The PDK used here is ASAP7 with modified .lib files: the timing, capacitance and power values were changed, while the .lef, .gds and wire RC files are unchanged. All results below are for the modified .lib, and differ from what the original PDK gives.

<file path="src/rtl/shift_exec_if.sv">
// ---------------------------------------------------------------------------
// shift_exec_if
//   Issue-side and writeback-side handshake bundle for shift_exec_stage.
//
//   Issue channel (master drives, stage consumes):
//     in_valid, in_op[1:0], in_a[31:0], in_b[31:0], in_rd[TAG_W-1:0]
//     in_ready    (driven back by the stage)
//   Writeback channel (stage drives, master consumes):
//     out_valid, out_result[31:0], out_rd[TAG_W-1:0], out_zero
//     out_ready   (driven by writeback)
//
//   modport slave  : the execute stage
//   modport master : issue logic + writeback (or a testbench)
// ---------------------------------------------------------------------------
interface shift_exec_if #(
    parameter int TAG_W = 5
);
    logic             in_valid;
    logic             in_ready;
    logic [1:0]       in_op;
    logic [31:0]      in_a;
    logic [31:0]      in_b;
    logic [TAG_W-1:0] in_rd;

    logic             out_valid;
    logic             out_ready;
    logic [31:0]      out_result;
    logic [TAG_W-1:0] out_rd;
    logic             out_zero;

    modport slave (
        input  in_valid, in_op, in_a, in_b, in_rd, out_ready,
        output in_ready, out_valid, out_result, out_rd, out_zero
    );

    modport master (
        output in_valid, in_op, in_a, in_b, in_rd, out_ready,
        input  in_ready, out_valid, out_result, out_rd, out_zero
    );
endinterface

</file>
<file path="src/rtl/shift_exec_stage.sv">
// ---------------------------------------------------------------------------
// shift_exec_stage
//   Two-stage execute pipeline for 32-bit shifts.
//     S1 : registers op, operand a, shift amount (in_b[4:0]) and dest tag.
//     S2 : registers the op-selected shifter result, its zero flag and tag.
//   Full throughput (one op per clock), valid/ready backpressure on both
//   sides, synchronous flush that empties both stages.
//
//   Ports:
//     clk    : clock, rising edge
//     rst_n  : asynchronous active-low reset
//     flush  : synchronous kill of everything in flight
//     bus    : shift_exec_if.slave (issue + writeback handshakes)
//
//   Ops: 00 SLL, 01 SRL, 10 SRA, 11 ROR (if SHIFT_ROTATE_EN) else reserved.
//   Build option: define SHIFT_ROTATE_EN to make op 11 rotate right; when
//   undefined, op 11 produces 0 (zero flag set) with normal flow.
// ---------------------------------------------------------------------------
module shift_exec_stage #(
    parameter int TAG_W = 5
) (
    input  logic       clk,
    input  logic       rst_n,
    input  logic       flush,
    shift_exec_if.slave bus
);
    localparam logic [1:0] OP_SLL = 2'b00;
    localparam logic [1:0] OP_SRL = 2'b01;
    localparam logic [1:0] OP_SRA = 2'b10;

    // ---------------- pipeline state ----------------
    logic             s1_valid_q, s1_valid_d;
    logic [1:0]       s1_op_q,    s1_op_d;
    logic [31:0]      s1_a_q,     s1_a_d;
    logic [4:0]       s1_shamt_q, s1_shamt_d;
    logic [TAG_W-1:0] s1_rd_q,    s1_rd_d;

    logic             s2_valid_q,  s2_valid_d;
    logic [31:0]      s2_result_q, s2_result_d;
    logic             s2_zero_q,   s2_zero_d;
    logic [TAG_W-1:0] s2_rd_q,     s2_rd_d;

    logic adv1;
    logic adv2;
    logic in_fire;

    // Upper shift-amount bits are architecturally ignored.
    logic unused_b_hi;
    assign unused_b_hi = ^bus.in_b[31:5];

    // A stage may take new data when it is empty or its content moves on.
    assign adv2        = ~s2_valid_q | bus.out_ready;
    assign adv1        = ~s1_valid_q | adv2;
    assign bus.in_ready = adv1 & ~flush & rst_n;
    assign in_fire     = bus.in_valid & bus.in_ready;

    // ---------------- shifters ----------------
    // Log-depth barrel shifters: stage gi shifts by 2**gi when shamt[gi] set.
    logic [31:0] sll_st [0:5];
    logic [31:0] srl_st [0:5];
    logic [31:0] sra_st [0:5];

    assign sll_st[0] = s1_a_q;
    assign srl_st[0] = s1_a_q;
    assign sra_st[0] = s1_a_q;

    genvar gi;
    generate
        for (gi = 0; gi < 5; gi++) begin : g_shift
            localparam int SH = 1 << gi;
            assign sll_st[gi+1] = s1_shamt_q[gi] ? {sll_st[gi][31-SH:0], {SH{1'b0}}}
                                                 : sll_st[gi];
            assign srl_st[gi+1] = s1_shamt_q[gi] ? {{SH{1'b0}}, srl_st[gi][31:SH]}
                                                 : srl_st[gi];
            // Fill with the original sign bit so every stage stays arithmetic.
            assign sra_st[gi+1] = s1_shamt_q[gi] ? {{SH{s1_a_q[31]}}, sra_st[gi][31:SH]}
                                                 : sra_st[gi];
        end
    endgenerate

`ifdef SHIFT_ROTATE_EN
    // Rotating stages realise srl(a,s) | sll(a,(32-s)&31); shamt=0 passes a
    // straight through, which is the required gating.
    logic [31:0] ror_st [0:5];
    assign ror_st[0] = s1_a_q;
    generate
        for (gi = 0; gi < 5; gi++) begin : g_rot
            localparam int SH = 1 << gi;
            assign ror_st[gi+1] = s1_shamt_q[gi] ? {ror_st[gi][SH-1:0], ror_st[gi][31:SH]}
                                                 : ror_st[gi];
        end
    endgenerate
`endif

    logic [31:0] shift_res;
    always_comb begin
        shift_res = 32'h0;
        unique case (s1_op_q)
            OP_SLL:  shift_res = sll_st[5];
            OP_SRL:  shift_res = srl_st[5];
            OP_SRA:  shift_res = sra_st[5];
`ifdef SHIFT_ROTATE_EN
            default: shift_res = ror_st[5];
`else
            default: shift_res = 32'h0;     // reserved op
`endif
        endcase
    end

    // ---------------- next-state ----------------
    always_comb begin
        s1_valid_d  = s1_valid_q;
        s1_op_d     = s1_op_q;
        s1_a_d      = s1_a_q;
        s1_shamt_d  = s1_shamt_q;
        s1_rd_d     = s1_rd_q;
        s2_valid_d  = s2_valid_q;
        s2_result_d = s2_result_q;
        s2_zero_d   = s2_zero_q;
        s2_rd_d     = s2_rd_q;

        // S1 data
        if (in_fire) begin
            s1_op_d    = bus.in_op;
            s1_a_d     = bus.in_a;
            s1_shamt_d = bus.in_b[4:0];
            s1_rd_d    = bus.in_rd;
        end

        // S2 data
        if (s1_valid_q && adv2) begin
            s2_result_d = shift_res;
            s2_zero_d   = (shift_res == 32'h0);
            s2_rd_d     = s1_rd_q;
        end

        // Valid bits; flush wins over everything (data may go stale).
        if (flush) begin
            s1_valid_d = 1'b0;
            s2_valid_d = 1'b0;
        end else begin
            if (adv1) s1_valid_d = in_fire;
            if (adv2) s2_valid_d = s1_valid_q;
        end
    end

    always_ff @(posedge clk or negedge rst_n) begin
        if (!rst_n) begin
            s1_valid_q  <= 1'b0;
            s1_op_q     <= 2'b00;
            s1_a_q      <= 32'h0;
            s1_shamt_q  <= 5'd0;
            s1_rd_q     <= '0;
            s2_valid_q  <= 1'b0;
            s2_result_q <= 32'h0;
            s2_zero_q   <= 1'b0;
            s2_rd_q     <= '0;
        end else begin
            s1_valid_q  <= s1_valid_d;
            s1_op_q     <= s1_op_d;
            s1_a_q      <= s1_a_d;
            s1_shamt_q  <= s1_shamt_d;
            s1_rd_q     <= s1_rd_d;
            s2_valid_q  <= s2_valid_d;
            s2_result_q <= s2_result_d;
            s2_zero_q   <= s2_zero_d;
            s2_rd_q     <= s2_rd_d;
        end
    end

    assign bus.out_valid  = s2_valid_q;
    assign bus.out_result = s2_result_q;
    assign bus.out_rd     = s2_rd_q;
    assign bus.out_zero   = s2_zero_q;
endmodule

</file>
<file path="src/flat_wrapper.sv">
// flat-port wrapper written by rule: the top's interface ports become plain ports
module shift_exec_stage_flat 
#(
    parameter int TAG_W = 5
)
  (clk, rst_n, flush, bus_in_valid, bus_in_op, bus_in_a, bus_in_b, bus_in_rd, bus_out_ready, bus_in_ready, bus_out_valid, bus_out_result, bus_out_rd, bus_out_zero);
  shift_exec_if #(.TAG_W(TAG_W)) bus_i ();
  input  logic clk;
  input  logic rst_n;
  input  logic flush;
  input wire logic [$bits(bus_i.in_valid)-1:0] bus_in_valid;
  input wire logic [$bits(bus_i.in_op)-1:0] bus_in_op;
  input wire logic [$bits(bus_i.in_a)-1:0] bus_in_a;
  input wire logic [$bits(bus_i.in_b)-1:0] bus_in_b;
  input wire logic [$bits(bus_i.in_rd)-1:0] bus_in_rd;
  input wire logic [$bits(bus_i.out_ready)-1:0] bus_out_ready;
  output wire logic [$bits(bus_i.in_ready)-1:0] bus_in_ready;
  output wire logic [$bits(bus_i.out_valid)-1:0] bus_out_valid;
  output wire logic [$bits(bus_i.out_result)-1:0] bus_out_result;
  output wire logic [$bits(bus_i.out_rd)-1:0] bus_out_rd;
  output wire logic [$bits(bus_i.out_zero)-1:0] bus_out_zero;
  assign bus_i.in_valid = bus_in_valid;
  assign bus_i.in_op = bus_in_op;
  assign bus_i.in_a = bus_in_a;
  assign bus_i.in_b = bus_in_b;
  assign bus_i.in_rd = bus_in_rd;
  assign bus_i.out_ready = bus_out_ready;
  assign bus_in_ready = bus_i.in_ready;
  assign bus_out_valid = bus_i.out_valid;
  assign bus_out_result = bus_i.out_result;
  assign bus_out_rd = bus_i.out_rd;
  assign bus_out_zero = bus_i.out_zero;
  shift_exec_stage #(.TAG_W(TAG_W)) u_core (.clk(clk), .rst_n(rst_n), .flush(flush), .bus(bus_i));
endmodule
</file>
<file path="config.mk">
export PLATFORM = asap7
export DESIGN_NAME = shift_exec_stage_flat
export DESIGN_NICKNAME = d
export VERILOG_FILES = /design/src/rtl/shift_exec_if.sv /design/src/rtl/shift_exec_stage.sv /design/src/flat_wrapper.sv
export SDC_FILE = /design/constraint.sdc
export NUM_CORES = 1
export LEC_CHECK = 0
export ABC_AREA = 1
export BUFFER_PORTS_ARGS = -buffer_cell BUFx2_ASAP7_75t_R
export CORE_MARGIN = 1
export CORE_UTILIZATION = 50
export CORNER = WC
export CTS_CLUSTER_SIZE = 40
export DETAILED_ROUTE_END_ITERATION = 7
export PLACE_DENSITY_LB_ADDON = 0.12
export SYNTH_ARGS = -nofsm -noshare
export SYNTH_HDL_FRONTEND = slang
export SYNTH_SLANG_ARGS = --single-unit
export WC_NLDM_LIB_FILES = /design/modified/asap7sc7p5t_AO_RVT_SS_nldm_211120.lib /design/modified/asap7sc7p5t_INVBUF_RVT_SS_nldm_220122.lib /design/modified/asap7sc7p5t_OA_RVT_SS_nldm_211120.lib /design/modified/asap7sc7p5t_SIMPLE_RVT_SS_nldm_211120.lib /design/modified/asap7sc7p5t_SEQ_RVT_SS_nldm_220123.lib
</file>
<file path="constraint.sdc">
# times in ps, capacitances in fF
create_clock -name clk -period 1650 [get_ports clk]
set_clock_uncertainty 15 [all_clocks]
set_input_delay 247.5 -clock clk [delete_from_list [all_inputs] [get_ports clk]]
set_output_delay 247.5 -clock clk [all_outputs]
set_load 0.5 [all_outputs]
</file>
<file path="asap7_excerpts/config.mk">
# From asap7/config.mk (excerpt)
# The design's config.mk overrides what is set with ?=.
export DONT_USE_CELLS          = *x1p*_ASAP7* *xp*_ASAP7*
export DONT_USE_CELLS          += SDF* ICG*
export IO_PLACER_H             ?= M4
export IO_PLACER_V             ?= M5
export MIN_ROUTING_LAYER       ?= M2
export MIN_CLK_ROUTING_LAYER   ?= M4
export MAX_ROUTING_LAYER       ?= M7
</file>
<file path="asap7_excerpts/tech.lef">
# From asap7/lef/asap7_tech_1x_201209.lef (excerpt)
LAYER M2
  TYPE ROUTING ;
  DIRECTION HORIZONTAL ;
  WIDTH 0.018 ;
  PITCH 0.045 0.036 ;
END M2
LAYER M3
  TYPE ROUTING ;
  DIRECTION VERTICAL ;
  PITCH 0.036 ;
  WIDTH 0.018 ;
END M3
LAYER M4
  TYPE ROUTING ;
  DIRECTION HORIZONTAL ;
  PITCH 0.048 ;
  WIDTH 0.024 ;
END M4
LAYER M5
  TYPE ROUTING ;
  DIRECTION VERTICAL ;
  PITCH 0.048 ;
  WIDTH 0.024 ;
END M5
LAYER M6
  TYPE ROUTING ;
  DIRECTION HORIZONTAL ;
  PITCH 0.064 ;
  WIDTH 0.032 ;
END M6
LAYER M7
  TYPE ROUTING ;
  DIRECTION VERTICAL ;
  PITCH 0.064 ;
  WIDTH 0.032 ;
  TYPE ROUTING ;
  DIRECTION VERTICAL ;
END M7
# From asap7/lef/asap7sc7p5t_28_R_1x_220121a.lef (excerpt)
SITE asap7sc7p5t
  CLASS CORE ;
  SIZE 0.054 BY 0.270 ;
END asap7sc7p5t
</file>
<file path="asap7_excerpts/setRC.tcl">
# From asap7/setRC.tcl (excerpt)
# kohm/um and fF/um, for estimates until the routed wires are extracted.
set_layer_rc -layer M2 -resistance 4.62311E-02 -capacitance 1.84542E-01
set_layer_rc -layer M3 -resistance 3.63251E-02 -capacitance 1.53955E-01
set_layer_rc -layer M4 -resistance 2.03083E-02 -capacitance 1.89434E-01
set_layer_rc -layer M5 -resistance 1.93005E-02 -capacitance 1.71593E-01
set_layer_rc -layer M6 -resistance 1.18619E-02 -capacitance 1.76146E-01
set_layer_rc -layer M7 -resistance 1.25311E-02 -capacitance 1.47030E-01
set_wire_rc -signal -resistance 3.23151E-02 -capacitance 1.73323E-01
set_wire_rc -clock -resistance 5.13971E-02 -capacitance 1.44549E-01
</file>
<file path="asap7_excerpts/modified/cells.lib">
/* Modified .lib (not the original ASAP7 values) */
/* Excerpt of the modified library that the flow read. Cells: for some kinds of gate, the type with
   the most total area after synthesis of the first run. It also covers part of the worst setup path
   after synthesis of the first run. Delay tables are given for some arcs of that path, cut to the
   rows and columns near its slews and loads. Further tables are examples, with their first few
   index points only. All files have the units and conditions of the first. Other cells, attributes
   and tables are omitted. */
/* /design/modified/asap7sc7p5t_AO_RVT_SS_nldm_211120.lib (modified) */
library (asap7sc7p5t_AO_RVT_SS_nldm_211120) {
  delay_model : table_lookup;
  capacitive_load_unit (1,ff);
  leakage_power_unit : "1pW";
  time_unit : "1ps";
  voltage_unit : "1V";
  nom_voltage : 0.63;
  lu_table_template (delay_template_7x7_x1) {
    variable_1 : input_net_transition;
    variable_2 : total_output_net_capacitance;
  }
  cell (AO21x1_ASAP7_75t_R) {
    area : 0.08748;
    leakage_power () {
      value : 1116.9;
    }
    pin (Y) {
      direction : output;
      function : "(A1 * A2) + (B)";
      timing () {
        related_pin : "A1";
        timing_sense : positive_unate;
        timing_type : combinational;
        cell_rise (delay_template_7x7_x1) {
          index_1 ("5, 10");
          index_2 ("0.72, 1.44, 2.88");
          values ( \
            "48.5702, 58.9056, 77.9475", \
            "51.0557, 61.3972, 80.4363" \
          );
        }
      }
    }
    pin (A1) {
      direction : input;
      capacitance : 0.596827;
    }
    pin (A2) {
      direction : input;
      capacitance : 0.612772;
    }
    pin (B) {
      direction : input;
      capacitance : 0.613804;
    }
  }
}
/* /design/modified/asap7sc7p5t_INVBUF_RVT_SS_nldm_220122.lib (modified) */
library (asap7sc7p5t_INVBUF_RVT_SS_nldm_211120) {
  lu_table_template (delay_template_7x7_x1) {
    variable_1 : input_net_transition;
    variable_2 : total_output_net_capacitance;
  }
  cell (BUFx12f_ASAP7_75t_R) {
    area : 0.26244;
    pin (Y) {
      direction : output;
      function : "A";
      timing () {
        related_pin : "A";
        timing_sense : positive_unate;
        timing_type : combinational;
        cell_fall (delay_template_7x7_x1) {
          index_1 ("80, 160");
          index_2 ("5.76, 11.52, 23.04");
          values ( \
            "87.6067, 94.7727, 106.47", \
            "112.852, 120.76, 133.185" \
          );
        }
      }
    }
    pin (A) {
      direction : input;
      capacitance : 2.13227;
    }
  }
  cell (BUFx6f_ASAP7_75t_R) {
    area : 0.1458;
    leakage_power () {
      value : 4809.05;
    }
    pin (Y) {
      direction : output;
      function : "A";
    }
    pin (A) {
      direction : input;
      capacitance : 1.09686;
    }
  }
  cell (INVx1_ASAP7_75t_R) {
    area : 0.04374;
    leakage_power () {
      value : 650.585;
    }
    pin (Y) {
      direction : output;
      function : "!A";
    }
    pin (A) {
      direction : input;
      capacitance : 0.694519;
    }
  }
  cell (INVx5_ASAP7_75t_R) {
    area : 0.10206;
    pin (Y) {
      direction : output;
      function : "!A";
      timing () {
        related_pin : "A";
        timing_sense : negative_unate;
        timing_type : combinational;
        cell_rise (delay_template_7x7_x1) {
          index_1 ("20, 40, 80");
          index_2 ("2.88, 5.76");
          values ( \
            "16.0159, 21.0937", \
            "21.1832, 28.3009", \
            "27.6907, 37.4933" \
          );
        }
      }
    }
    pin (A) {
      direction : input;
      capacitance : 3.23735;
    }
  }
}
/* /design/modified/asap7sc7p5t_OA_RVT_SS_nldm_211120.lib (modified) */
library (asap7sc7p5t_OA_RVT_SS_nldm_211120) {
  lu_table_template (delay_template_7x7_x1) {
    variable_1 : input_net_transition;
    variable_2 : total_output_net_capacitance;
  }
  cell (OAI21x1_ASAP7_75t_R) {
    area : 0.11664;
    leakage_power () {
      value : 1336.45;
    }
    pin (Y) {
      direction : output;
      function : "(!A1 * !A2) + (!B)";
      timing () {
        related_pin : "A1";
        timing_sense : negative_unate;
        timing_type : combinational;
        cell_rise (delay_template_7x7_x1) {
          index_1 ("20, 40");
          index_2 ("0.72, 1.44, 2.88");
          values ( \
            "26.1949, 32.4469, 44.8982", \
            "33.3549, 40.7755, 53.0927" \
          );
        }
      }
    }
    pin (A1) {
      direction : input;
      capacitance : 1.1105;
    }
    pin (A2) {
      direction : input;
      capacitance : 0.944316;
    }
    pin (B) {
      direction : input;
      capacitance : 1.26096;
    }
  }
}
/* /design/modified/asap7sc7p5t_SIMPLE_RVT_SS_nldm_211120.lib (modified) */
library (asap7sc7p5t_SIMPLE_RVT_SS_nldm_211120) {
  lu_table_template (delay_template_7x7_x1) {
    variable_1 : input_net_transition;
    variable_2 : total_output_net_capacitance;
  }
  power_lut_template (power_template_7x7_x1) {
    variable_1 : input_transition_time;
    variable_2 : total_output_net_capacitance;
  }
  cell (AND3x1_ASAP7_75t_R) {
    area : 0.08748;
    leakage_power () {
      value : 1025.3;
    }
    pin (Y) {
      direction : output;
      function : "(A * B * C)";
      timing () {
        related_pin : "A";
        timing_sense : positive_unate;
        timing_type : combinational;
        cell_rise (delay_template_7x7_x1) {
          index_1 ("5, 10, 20");
          index_2 ("0.72, 1.44, 2.88");
          values ( \
            "53.3989, 63.113, 79.9654", \
            "55.4146, 65.0714, 81.972", \
            "60.0349, 69.7201, 86.6088" \
          );
        }
      }
    }
    pin (A) {
      direction : input;
      capacitance : 0.609021;
    }
    pin (B) {
      direction : input;
      capacitance : 0.567358;
    }
    pin (C) {
      direction : input;
      capacitance : 0.566481;
    }
  }
  cell (NAND2x1_ASAP7_75t_R) {
    area : 0.08748;
    pin (Y) {
      direction : output;
      function : "(!A) + (!B)";
      timing () {
        related_pin : "B";
        timing_sense : negative_unate;
        timing_type : combinational;
        cell_fall (delay_template_7x7_x1) {
          index_1 ("10, 20, 40, 80");
          index_2 ("0.72, 1.44, 2.88");
          values ( \
            "11.6585, 15.1681, 22.0957", \
            "14.881, 18.8801, 25.8032", \
            "19.2082, 24.6998, 33.3451", \
            "24.5879, 32.1211, 44.0756" \
          );
        }
      }
    }
    pin (A) {
      direction : input;
      capacitance : 0.860156;
    }
    pin (B) {
      direction : input;
      capacitance : 0.859733;
    }
  }
  cell (NAND3x1_ASAP7_75t_R) {
    area : 0.16038;
    leakage_power () {
      value : 620.995;
    }
    pin (Y) {
      direction : output;
      function : "(!A) + (!B) + (!C)";
      internal_power () {
        related_pin : "C";
        rise_power (power_template_7x7_x1) {
          index_1 ("5, 10");
          index_2 ("0.72, 1.44");
          values ( \
            "0.254893, 0.255133", \
            "0.252603, 0.252804" \
          );
        }
      }
    }
    pin (A) {
      direction : input;
      capacitance : 1.12093;
    }
    pin (B) {
      direction : input;
      capacitance : 1.08913;
    }
    pin (C) {
      direction : input;
      capacitance : 1.04093;
    }
  }
  cell (NOR2x1_ASAP7_75t_R) {
    area : 0.08748;
    leakage_power () {
      value : 676.265;
    }
    pin (Y) {
      direction : output;
      function : "(!A * !B)";
      timing () {
        related_pin : "B";
        timing_sense : negative_unate;
        timing_type : combinational;
        cell_rise (delay_template_7x7_x1) {
          index_1 ("20, 40, 80, 160");
          index_2 ("0.72, 1.44, 2.88, 5.76");
          values ( \
            "18.4955, 23.7968, 34.2956, 54.8725", \
            "22.9524, 30.0853, 41.3955, 61.9539", \
            "28.4663, 37.8477, 53.1574, 76.5227", \
            "34.6058, 47.4034, 67.8058, 98.8208" \
          );
        }
      }
      internal_power () {
        related_pin : "B";
        rise_power (power_template_7x7_x1) {
          index_1 ("5, 10");
          index_2 ("0.72, 1.44, 2.88");
          values ( \
            "0.155785, 0.158052, 0.159297", \
            "0.151608, 0.154328, 0.156603" \
          );
        }
      }
    }
    pin (A) {
      direction : input;
      capacitance : 0.902597;
    }
    pin (B) {
      direction : input;
      capacitance : 0.917428;
    }
  }
  cell (OR2x2_ASAP7_75t_R) {
    area : 0.08748;
    leakage_power () {
      value : 1031.17;
    }
    pin (Y) {
      direction : output;
      function : "(A) + (B)";
      timing () {
        related_pin : "A";
        timing_sense : positive_unate;
        timing_type : combinational;
        cell_rise (delay_template_7x7_x1) {
          index_1 ("5, 10, 20");
          index_2 ("1.44, 2.88");
          values ( \
            "49.5638, 59.6455", \
            "53.1417, 63.2139", \
            "59.921, 69.9672" \
          );
        }
      }
    }
    pin (A) {
      direction : input;
      capacitance : 0.548719;
    }
    pin (B) {
      direction : input;
      capacitance : 0.564712;
    }
  }
  cell (TIEHIx1_ASAP7_75t_R) {
    area : 0.04374;
    leakage_power () {
      value : 0.56426;
    }
    pin (H) {
      direction : output;
      function : "1";
    }
  }
}
/* /design/modified/asap7sc7p5t_SEQ_RVT_SS_nldm_220123.lib (modified) */
library (asap7sc7p5t_SEQ_RVT_SS_nldm_220123) {
  lu_table_template (delay_template_7x7) {
    variable_1 : input_net_transition;
    variable_2 : total_output_net_capacitance;
  }
  power_lut_template (passive_power_template_7x1) {
    variable_1 : input_transition_time;
  }
  cell (DFFASRHQNx1_ASAP7_75t_R) {
    area : 0.37908;
    leakage_power () {
      value : 2682.94;
    }
    pin (QN) {
      direction : output;
      function : "IQN";
      timing () {
        related_pin : "CLK";
        timing_sense : non_unate;
        timing_type : rising_edge;
        cell_fall (delay_template_7x7) {
          index_1 ("5, 10, 20");
          index_2 ("1.44, 2.88, 5.76");
          values ( \
            "178.5, 206.749, 247.644", \
            "182.188, 210.442, 251.309", \
            "189.507, 217.772, 258.656" \
          );
        }
      }
    }
    pin (CLK) {
      direction : input;
      capacitance : 0.48172;
      internal_power () {
        when : "(!D * !RESETN * !SETN * !QN)";
        rise_power (passive_power_template_7x1) {
          index_1 ("5, 10");
          values ( \
            "0.116747, 0.115883" \
          );
        }
      }
    }
    pin (D) {
      direction : input;
      capacitance : 0.58587;
    }
    pin (RESETN) {
      direction : input;
      capacitance : 0.781468;
    }
    pin (SETN) {
      direction : input;
      capacitance : 1.13932;
    }
    ff (IQN,IQNN) {
      clear : "!SETN";
      clocked_on : "CLK";
      next_state : "!D";
      preset : "!RESETN";
    }
  }
}
</file>
The following results are with the modified .lib, not the original.
### The excerpt's cells in the synthesized netlist of the first run

Instances and area:

| cell | number | area (µm²) |
|---|---|---|
| DFFASRHQNx1 | 84 | 31.843 |
| NAND3x1 | 188 | 30.151 |
| NAND2x1 | 286 | 25.019 |
| NOR2x1 | 244 | 21.345 |
| OAI21x1 | 82 | 9.564 |
| AO21x1 | 78 | 6.823 |
| INVx1 | 130 | 5.686 |
| BUFx6f | 20 | 2.916 |
| AND3x1 | 9 | 0.787 |
| BUFx12f | 3 | 0.787 |
| OR2x2 | 3 | 0.262 |
| INVx5 | 1 | 0.102 |
| TIEHIx1 | 1 | 0.044 |
| types not in the excerpt (18) | 105 | 10.614 |
| total | 1234 | 145.946 |

### Worst setup path after synthesis of the first run, arc by arc

Ideal clock, no wire load.

| launch | value |
|---|---|
| path kind | reg2reg |
| launch clock arrival | 0.0 ps |

Arc by arc:

| cell | timing arc | transitions | input transition (ps) | load capacitance (fF) | arc delay (ps) |
|---|---|---|---|---|---|
| DFFASRHQNx1 | CLK->QN | rise->fall | 0.0 | 2.13 | 188.4 |
| BUFx12f | A->Y | fall->fall | 103.8 | 9.86 | 100.4 |
| INVx5 | A->Y | fall->rise | 39.1 | 3.06 | 21.4 |
| BUFx12f | A->Y | rise->rise | 24.5 | 10.30 | 59.2 |
| BUFx12f | A->Y | rise->rise | 37.7 | 12.86 | 70.6 |
| NOR2x2 | B->Y | rise->fall | 44.4 | 2.02 | 26.6 |
| NOR2x1 | B->Y | fall->rise | 53.9 | 1.80 | 36.0 |
| OAI21x1 | A2->Y | rise->fall | 47.3 | 0.86 | 27.8 |
| NAND2x1 | B->Y | fall->rise | 35.6 | 0.86 | 25.1 |
| NAND2x1 | B->Y | rise->fall | 33.7 | 1.72 | 24.4 |
| NAND2x1 | B->Y | fall->rise | 29.8 | 0.86 | 23.2 |
| NAND2x1 | B->Y | rise->fall | 48.4 | 1.86 | 29.0 |
| NOR2x1 | B->Y | fall->rise | 33.1 | 0.92 | 23.2 |
| NOR2x1 | B->Y | rise->fall | 29.3 | 0.86 | 21.0 |
| NAND2x1 | B->Y | fall->rise | 35.4 | 2.04 | 34.7 |
| NAND3x1 | A->Y | rise->fall | 43.7 | 1.18 | 23.4 |
| NOR3x1 | A->Y | fall->rise | 28.3 | 0.86 | 22.5 |
| NAND2x1 | B->Y | rise->fall | 31.5 | 1.10 | 19.9 |
| OAI21x1 | A1->Y | fall->rise | 21.9 | 0.59 | 25.7 |

| at the end point | value |
|---|---|
| data arrival time | 802.4 ps |
| required time | 1557.2 ps |
| setup slack | 754.8 ps |

The following results are with the modified .lib, not the original.
==> results of run 1 <==
==> worst paths after layout <==
check | from | endpoint | cells after the start
setup / recovery | u_core.s1_shamt_q[0] | u_core.bus.out_zero | 20
hold / removal | rst_n | u_core.s1_a_q[23] | 2
setup reg to reg | u_core.s1_shamt_q[0] | u_core.bus.out_zero | 20
hold reg to reg | u_core.bus.out_result[14] | u_core.bus.out_result[14] | 1
max in group asynchronous | rst_n | u_core.bus.out_result[20] | 3
min in group clk | flush | u_core.bus.out_valid | 3
==> synth_stat cells, drive strengths merged <==
| cell | instances | area share |
|---|---|---|
| OR3 | 2 | 0.0012 |
| OA21 | 19 | 0.013 |
| AOI21 | 7 | 0.0056 |
| TIEHI | 1 | 0.00030 |
| NOR3 | 8 | 0.0088 |
| NAND3 | 188 | 0.21 |
| OAI22 | 1 | 0.0010 |
| NAND2 | 287 | 0.17 |
| OR2 | 3 | 0.0018 |
| AO21 | 83 | 0.050 |
| OAI21 | 82 | 0.066 |
| INV | 136 | 0.042 |
| DFFASRHQN | 84 | 0.22 |
| BUF | 67 | 0.051 |
| AND2 | 7 | 0.0046 |
| NOR2 | 249 | 0.15 |
| AND3 | 10 | 0.0061 |
==> cells in the final DEF (no fill, tap or decap), types with 2 or more instances in the layout <==
cell	Yosys	final
NAND2x1	286	286
NOR2x1	244	244
NAND3x1	188	188
INVx1	130	129
BUFx2	24	89
DFFASRHQNx1	84	84
TIEHIx1	1	84
OAI21x1	82	82
AO21x1	78	78
OA21x2	19	19
BUFx6f	20	12
AND3x1	9	9
BUFx4	4	9
NOR3x1	8	8
AOI21x1	7	7
BUFx3	8	7
AND2x2	6	6
NOR2x2	5	5
AO21x2	5	5
INVx3	1	4
INVx4	0	4
OR2x2	3	3
INVx2	4	2
INVx5	1	2
OR3x1	2	2
==> cell families after synthesis <==
group / synth area share
flip-flops: 0.218
other: 0.000300
AO/OA/AOI/OAI: 0.136
buffers and inverters: 0.0931
AND/OR/NAND/NOR: 0.553
==> layer usage <==
layer	routed length, microns	track usage	vias up
M4	238	0.0222	53
M3	1580	0.223	439
M2	1320	0.264	5530
M6	0	0	0
M5	65	0.0193	0
M1	-	-	4088
M7	0	0	-
==> registers in the layout, summed over array words and instances (netlist names) <==
| register | cells |
|---|---|
| u_core.bus.out_result | 32 |
| u_core.s1_a_q | 32 |
| u_core.s1_shamt_q | 5 |
| u_core.s1_valid_q | 1 |
| u_core.bus.out_zero | 1 |
| u_core.bus.out_valid | 1 |
| u_core.bus.out_rd | 5 |
| u_core.s1_rd_q | 5 |
| u_core.s1_op_q | 2 |
==> per-stage QoR <==
| step | cell area [sq um] | power (uW) | hold slack [ps] | setup slack, ps |
|---|---|---|---|---|
| final | 156 | 247 | 20.9 | 480 |
| after detailed placement | 155 | 220 | 161 | 497 |
| after CTS | 156 | 248 | 10.5 | 477 |
| after floorplan | 150 | 192 | 147 | 755 |
| after global routing | 156 | 260 | 0.798 | 425 |
| after global placement | 155 | 220 | 155 | 501 |
==> area by class of cell <==
class | instances | area (sq um) | share of cell area
clock buffer | 10 | 0.991 | 0.00634
inverter | 136 | 6.18 | 0.0395
timing repair buffer | 108 | 8.95 | 0.0572
sequential | 84 | 31.8 | 0.204
clock inverter | 6 | 0.744 | 0.00475
tie | 84 | 3.67 | 0.0235
multi-input combinational | 946 | 100 | 0.642
tap | 124 | 3.62 | 0.0231
==> what timing repair did <==
action	in CTS	in global routing
setup buffers	0	0
hold buffers	1	0
resized for setup	0	0
endpoints found under the hold margin	11	0
==> power by group <==
group	switching (uW)	internal, uW	total [uW]
combinational	124	54.1	179
clock	19.1	8.19	27.3
sequential	10.5	30.4	41.0
==> critical path: stages (launching register included) <==
cell         delay (ps)
DFFASRHQNx1         207
BUFx6f              140
BUFx3               207
NOR2x1               69
INVx1                34
NAND2x1              36
NAND2x1              29
NAND2x1              35
NAND2x1              43
NAND2x1              36
NAND2x1              28
NAND2x1              33
NAND2x1              28
NAND2x1              22
INVx1                21
NAND2x1              21
NOR2x1               21
NAND2x1              19
NOR2x1               23
NAND2x1              21
OAI21x1              25
==> run metrics, run 1 <==
status=finished clean; min-delay worst type=primary input to asynchronous set/reset pin; final number of max-transition violations=0; layout cell share with drive strength beyond 1=0.125; Layout Cells excl Fill=1498; mapped cell area=roughly 150 sq um; Min Clock Period, post-route=~1200 ps; crit end category=flip-flop; CTS tree=built; Final setup viols=0; post-synthesis sequential area ratio=0.218; # IOs=around 120; Hold Violations, Final=0; core area=285 sq um; Final TNS setup=0 ps; dpl cells=1481; reg2reg setup slack=~480 ps; vias in the first global route=9249; Overflow after GRT=0; Max H-tree Level=3; PD cells=1580 nW/um^2; Pre-Repair DR Iteration Count=4; Max Cap Viol=0; Root Driver=BUFx4; cell count after synthesis=1234; Max Freq=about 850 MHz; CP startpoint kind=flip-flop; DRC=0; synth unique cells=31; Nets=~1.4k; CTS Buffer Depth=2; worst-margin pin slew=270 ps; VDD IR max=~550 uV; routability congestion estimate=0.653; Worst EP required=~1800 ps; n_diodes=0; CP Max Fanout=32; cts bufs inserted=9; Worst EP arrival=between 1000 and 1500 ps; flops & latches, synth=84; P&R area growth vs syn=7.21%; worst skew pair latency=210 ps; via/cell ratio=6.75; Layout fillers=1695; first-pass GRT wire length=4960 microns; synth warn=1; die width=19.1 microns; port bufs=between 80 and 90; Global Route Usage Sum=0.109; RSZ-0062 raised after global routing=no; Util after Layout=0.550; Static Leak=approximately 0.85 uW; Initial DRC Count=around 190; Final ANT Viol Nets=0; Crit Path Class=flip-flop to flip-flop; vias=10.1k; clock sinks=84; Max-Slew Margin vs Limit=0.156; die height=19.1 microns; drt total wl=3210 microns; clock slew at reported path FFs=approximately 86 ps; mean routed wirelength per cell=2.14 microns; largest net degree at the start of global routing=43; DP HPWL=2600 microns; Die ar.=364 sq um; initial core utilization=0.513; Syn Area/Cell=0.118 sq um; Final period util=0.709; FP Rows=62
Note: power is estimated with default switching activity, not from simulation.
==> inputs of run 2 (changes only) <==
- clock period: 1650 -> 953 ps (I/O delays scaled with it)
The following results are with the modified .lib, not the original.
==> run 2 against run 1 <==
  * Sequential cell count unchanged
  * Cell count is 10% higher
  * The flow now finishes with violations (setup timing)
  * Sequential share of layout area decreased by 1.8 points
  * Sequential power grew 72%
  * Global-route usage rose by 0.49 points
  * Via count increased by 7.2%
  * Die area unchanged
==> run metrics, run 2 (synthesis results as in run 1) <==
clock slew at reported path FFs=86 ps (about the same); Multi-input gate area=101 sq um (+0.46%); CP delay by family, top=buffers and inverters; worst setup margin=-21.3 ps (-502 ps); RSZ-0062 raised after global routing=yes; VDD IR max=1010 uV (+83%); failing checks=setup timing; CP startpoint kind=flip-flop; crit end category=flip-flop; CP max-delay cell=DFFASRHQNx1; final number of max-transition violations=0 (unchanged); Worst EP arrival=1122 ps (-193 ps); dpl cells=1540 (+4.0%); DP HPWL=2780 microns (+7.0%); Max H-tree Level=3 (unchanged); core area=285 sq um (unchanged); Static Leak=1.07 uW (+27%); CP Max Fanout=29 (-9.4%); Layout fillers=1658 (-2.2%); Max Freq=1030 MHz (+20%); Worst EP required=1101 ps (-695 ps); Root Driver=BUFx4; grt M3 use=0.233 (+0.00994); initial core utilization=0.513 (unchanged); # IOs=116 (unchanged); DRC=0 (unchanged); Nets=1603 (+11%); mean routed wirelength per cell=2.02 microns (-5.4%); cts bufs inserted=9 (unchanged); Max Cap Viol=0 (unchanged); vias=10.8k (+7.2%); Final setup viols=8 (+8); CP peak stage delay=220 ps (+12 ps); layout cell share with drive strength beyond 1=0.225 (+0.0995); first-pass GRT wire length=5190 microns (+4.7%); die height=19.1 microns (unchanged); CTS Buffer Depth=2 (unchanged); Pre-Repair DR Iteration Count=4 (unchanged); vias in the first global route=9927 (+7.3%); CP bufs+invs=3 (-1); clock sinks=84 (unchanged); register area=31.8 sq um (unchanged); via/cell ratio=6.55 (-3.0%); port bufs=88 (unchanged); Hold Violations, Final=0 (unchanged); commonest non-fill, non-tap cell in the layout=NAND2x1; total power=452 uW (+83%); GR Layer Usage M4=0.0244 (+0.00215); drt total wl=3350 microns (+4.6%); Final period util=1.02 (+0.313); worst skew pair latency=214 ps (+4 ps); CTS tree=built; Max-Slew Margin vs Limit=0.210 (+0.0535); Die ar.=364 sq um (unchanged); Overflow after GRT=0 (unchanged); worst-margin pin slew=253 ps (-17.1 ps); n_diodes=0 (unchanged); FP Rows=62 (unchanged); PD cells=2640 nW/um^2 (+67%); status=complete, but fails checks; die width=19.1 microns (unchanged); P&R area growth vs syn=17.4%; Crit Path Class=flip-flop to flip-flop; Min Clock Period, post-route=974 ps (-195 ps); M2 usage=0.275 (+0.0106); global route hottest layer=M2; Layout Cells excl Fill=1655 (+10%); Final ANT Viol Nets=0 (unchanged); Initial DRC Count=221 (+17%); CP dominant cell by count=NOR2x1; commonest cells after routing, fill and taps aside=NAND2x1, NOR2x1, NAND3x1, BUFx2, INVx1; largest net degree at the start of global routing=41 (-4.7%); critical path, cell by cell=BUFx6f, INVx6, BUFx3, NOR2x2, OAI21x1, NAND2x1, NOR2x1, NOR2x1, NOR2x1, OA21x2, NAND2x1, NOR2x1, NAND3x1, NOR2x1, NAND2x1, OAI21x1; routability congestion estimate=0.636 (-2.6%); min-delay worst type=primary input to asynchronous set/reset pin; Global Route Usage Sum=0.114 (+0.00495)
-- run 2: cell count changes in the layout (fill, tap and decap cells not counted), moves of 6 or more --
cell / change
BUFx3: +37
NOR2x2: +6
NOR2x1: -6
INVx2: +6
BUFx2: +93
BUFx6f: +20
INVx1: -7
-- run 2: through the flow --
stage / hold WS, ps / utilization / worst slack [ps] / area [sq um] / TNS (ps)
4_1_cts: 0.351 / 0.599 / -15.0 / 171 / -35.9
3_3_place_gp: 131 / 0.566 / -15.0 / 161 / -67.2
6_report: 47.2 / 0.602 / -21.3 / 171 / -70.4
5_1_grt: 29.9 / 0.602 / -47.7 / 171 / -370
2_1_floorplan: 71.7 / - / 57.8 / 150 / 0
3_5_place_dp: 131 / 0.566 / -20.5 / 161 / -110
-- run 2: routing by layer --
metal  routed length [microns]  part of all wire
M2                        1400              0.42
M3                        1660              0.49
M4                         232             0.069
M5                          65             0.019
M6                           0                 0
M7                           0                 0
-- run 2: worst paths after layout --
path,slack (ps),from,endpoint,cells past startpoint
min in group clk,47,bus_out_ready,u_core.bus.out_valid,5
worst max register to register,-21,u_core.s1_shamt_q[0],u_core.bus.out_zero,16
max in group asynchronous,768,rst_n,u_core.s1_a_q[25],4
worst min-delay path,47,rst_n,u_core.s1_a_q[15],4
worst min register to register,156,u_core.bus.out_result[14],u_core.bus.out_result[14],1
worst max-delay path,-21,u_core.s1_shamt_q[0],u_core.bus.out_zero,16
-- run 2: cell type report --
class,instances,share of cell area
Sequential cell,84,0.186
Inverter,136,0.0368
Clock buffer,9,0.00536
Tap cell,124,0.0211
Tie cell,84,0.0214
Multi-Input combinational cell,946,0.589
Clock inverter,6,0.00323
Timing Repair Buffer,266,0.137
-- run 2: where the power goes --
part | total (uW) | switching (uW) | leakage (uW) | internal [uW]
Combinational | 334 | 224 | 0.926 | 110
Sequential | 70.4 | 17.7 | 0.126 | 52.6
Clock | 47.2 | 33.6 | 0.0211 | 13.6
Total | 452 | 275 | 1.07 | 176
-- run 2: tightest hold or removal path, delay by kind of cell --
family / cells / cell delay [ps]
buffers and inverters: 4 / 259
-- run 2: what timing repair did --
action,in CTS,in global routing
pin swaps,0,2
gates resized for setup,16,11
hold buffers,92,3
endpoints found under the hold margin,130,3
endpoints found under the setup margin,23,22
setup buffers,2,2
cloned,1,0
==> inputs of run 3 (changes only) <==
- CORE_UTILIZATION: 50 -> 55
- CTS_CLUSTER_DIAMETER: unset -> 20
The following results are with the modified .lib, not the original.
==> run 3 against run 2 <==
  * Sequential power about the same
  * Design area down 0.37%
  * The run still ends with setup timing unresolved
  * Count of clock-buffer cells in the layout up 1
  * Worst setup slack worse by 21 ps
  * Sequential cell count unchanged
  * Largest power group unchanged
  * Global-route usage up 0.58 points
  * Combinational power about the same
  * Fmax down 2.1%
  * Critical endpoint unchanged
==> run metrics, run 3 (synthesis results as in run 1) <==
Global Route Usage Sum=0.120 (+0.00578); critical path, cell by cell=BUFx6f, INVx8, BUFx3, NOR2x2, OAI21x1, NAND3x1, NAND3x1, NAND2x1, NAND2x1, NAND2x1, NAND2x1, NAND2x1, INVx1, NAND2x1, NOR2x1, NAND2x1, OAI21x1; routability congestion estimate=0.640 (+0.76%); cts bufs inserted=9 (unchanged); core area=263 sq um (-7.5%); mean routed wirelength per cell=2.01 microns (-0.62%); layout cell share with drive strength beyond 1=0.221 (-0.00385); Final ANT Viol Nets=0 (unchanged); commonest cells after routing, fill and taps aside=NAND2x1, NOR2x1, NAND3x1, BUFx2, INVx1; Max Freq=1000 MHz (-2.1%); failing checks=setup timing; Nets=1597 (-0.37%); CP dominant cell by count=NAND2x1; Max-Slew Margin vs Limit=0.273 (+0.0638); Worst EP required=1103 ps (+2 ps); P&R area growth vs syn=17.0%; vias=10.9k (+0.93%); worst-margin pin slew=233 ps (-20.4 ps); RSZ-0062 raised after global routing=yes; min-delay worst type=primary input to flip-flop; Final setup viols=14 (+6); Pre-Repair DR Iteration Count=4 (unchanged); Min Clock Period, post-route=996 ps (+21.3 ps); vias in the first global route=9972 (+0.45%); first-pass GRT wire length=5140 microns (-1.0%); port bufs=88 (unchanged); Layout fillers=1537 (-7.3%); # IOs=116 (unchanged); drt total wl=3310 microns (-1.2%); Hold Violations, Final=0 (unchanged); largest net degree at the start of global routing=41 (unchanged); Multi-input gate area=101 sq um (unchanged); CTS tree=built; Root Driver=BUFx4; Initial DRC Count=128 (-42%); Final period util=1.04 (+0.0224); CP Max Fanout=28 (-3.4%); Max H-tree Level=3 (unchanged); dpl cells=1533 (-0.45%); Overflow after GRT=0 (unchanged); Layout Cells excl Fill=1646 (-0.54%); die width=18.3 microns (-4.2%); CP max-delay cell=DFFASRHQNx1; worst setup margin=-42.7 ps (-21.3 ps); die height=18.3 microns (-4.2%); crit end category=flip-flop; register area=31.8 sq um (unchanged); Crit Path Class=flip-flop to flip-flop; Util after Layout=0.648 (+0.0465); PD cells=2650 nW/um^2 (+0.41%); DP HPWL=2690 microns (-3.3%); FP Rows=60 (-3.2%); total power=452 uW (about the same); Worst EP arrival=1146 ps (+24 ps); final number of max-transition violations=0 (unchanged); Max Cap Viol=0 (unchanged); CTS Buffer Depth=2 (unchanged); VDD IR max=1110 uV (+9.4%); CP delay by family, top=buffers and inverters; status=complete, but fails checks; worst skew pair latency=214 ps (about the same); Static Leak=1.07 uW (-0.73%); via/cell ratio=6.65 (+1.5%); CP startpoint kind=flip-flop; clock slew at reported path FFs=92 ps (+6 ps); Die ar.=334 sq um (-8.2%); DRC=0 (unchanged); n_diodes=0 (unchanged); reg2reg setup slack=-43 ps (-21 ps); commonest non-fill, non-tap cell in the layout=NAND2x1; CP bufs+invs=4 (+1); clock sinks=84 (unchanged); CP peak stage delay=237 ps (+18 ps); initial core utilization=0.554 (+0.0417)
[run 3: layout make-up]
type                    instances  area share
tie cells                      84      0.0215
well taps                     120      0.0205
inverters                     136      0.0369
clock inverters                 6     0.00325
clock buffers                  10     0.00606
flip-flops and latches         84       0.187
multi-input cells             946       0.591
repair buffers                260       0.134
[run 3: report_power, final]
group | switching, uW | internal, uW
clock network | 35.0 | 15.0
logic | 222 | 108
registers | 18.0 | 52.6
[run 3: tightest hold or removal path, delay by kind of cell]
kind | cells | cell delay [ps]
AO/OA/AOI/OAI | 1 | 51
AND/OR/NAND/NOR | 1 | 24
buffers and inverters | 3 | 139
[run 3: timing repair]
item,CTS,global route
pin swaps,2,0
gates resized for setup,11,9
setup buffers,2,0
hold buffers,84,11
endpoints found under the hold margin,117,24
endpoints found under the setup margin,22,30
[run 3: final timing paths]
check | from | end | cells after the start
setup / recovery | u_core.s1_shamt_q[0] | u_core.bus.out_zero | 17
hold reg to reg | u_core.bus.out_result[14] | u_core.bus.out_result[14] | 1
max in group asynchronous | rst_n | u_core.s1_a_q[0] | 5
setup reg to reg | u_core.s1_shamt_q[0] | u_core.bus.out_zero | 17
min in group asynchronous | rst_n | u_core.bus.out_result[9] | 4
hold / removal | bus_out_ready | u_core.bus.out_valid | 5
[run 3: metrics by stage]
step / setup TNS [ps] / hold slack [ps] / instance area [sq um] / setup slack [ps]
after floorplan: 0 / 71.7 / 150 / 57.8
after global placement: -43.5 / 129 / 161 / -29.9
after detailed placement: -63.8 / 129 / 161 / -38.4
after CTS: -244 / 0.139 / 170 / -36.4
after global routing: -909 / 34.8 / 171 / -79.0
final: -245 / 49.6 / 171 / -42.7
[run 3: per-layer routing]
layer / GRT usage / routed length (microns) / part of all wire / vias up
M1: - / - / - / 4392
M7: 0 / 0 / 0 / -
M2: 0.284 / 1290 / 0.39 / 5998
M6: 0 / 0 / 0 / 0
M5: 0.0195 / 57 / 0.017 / 0
M4: 0.0193 / 247 / 0.075 / 63
M3: 0.256 / 1720 / 0.52 / 485
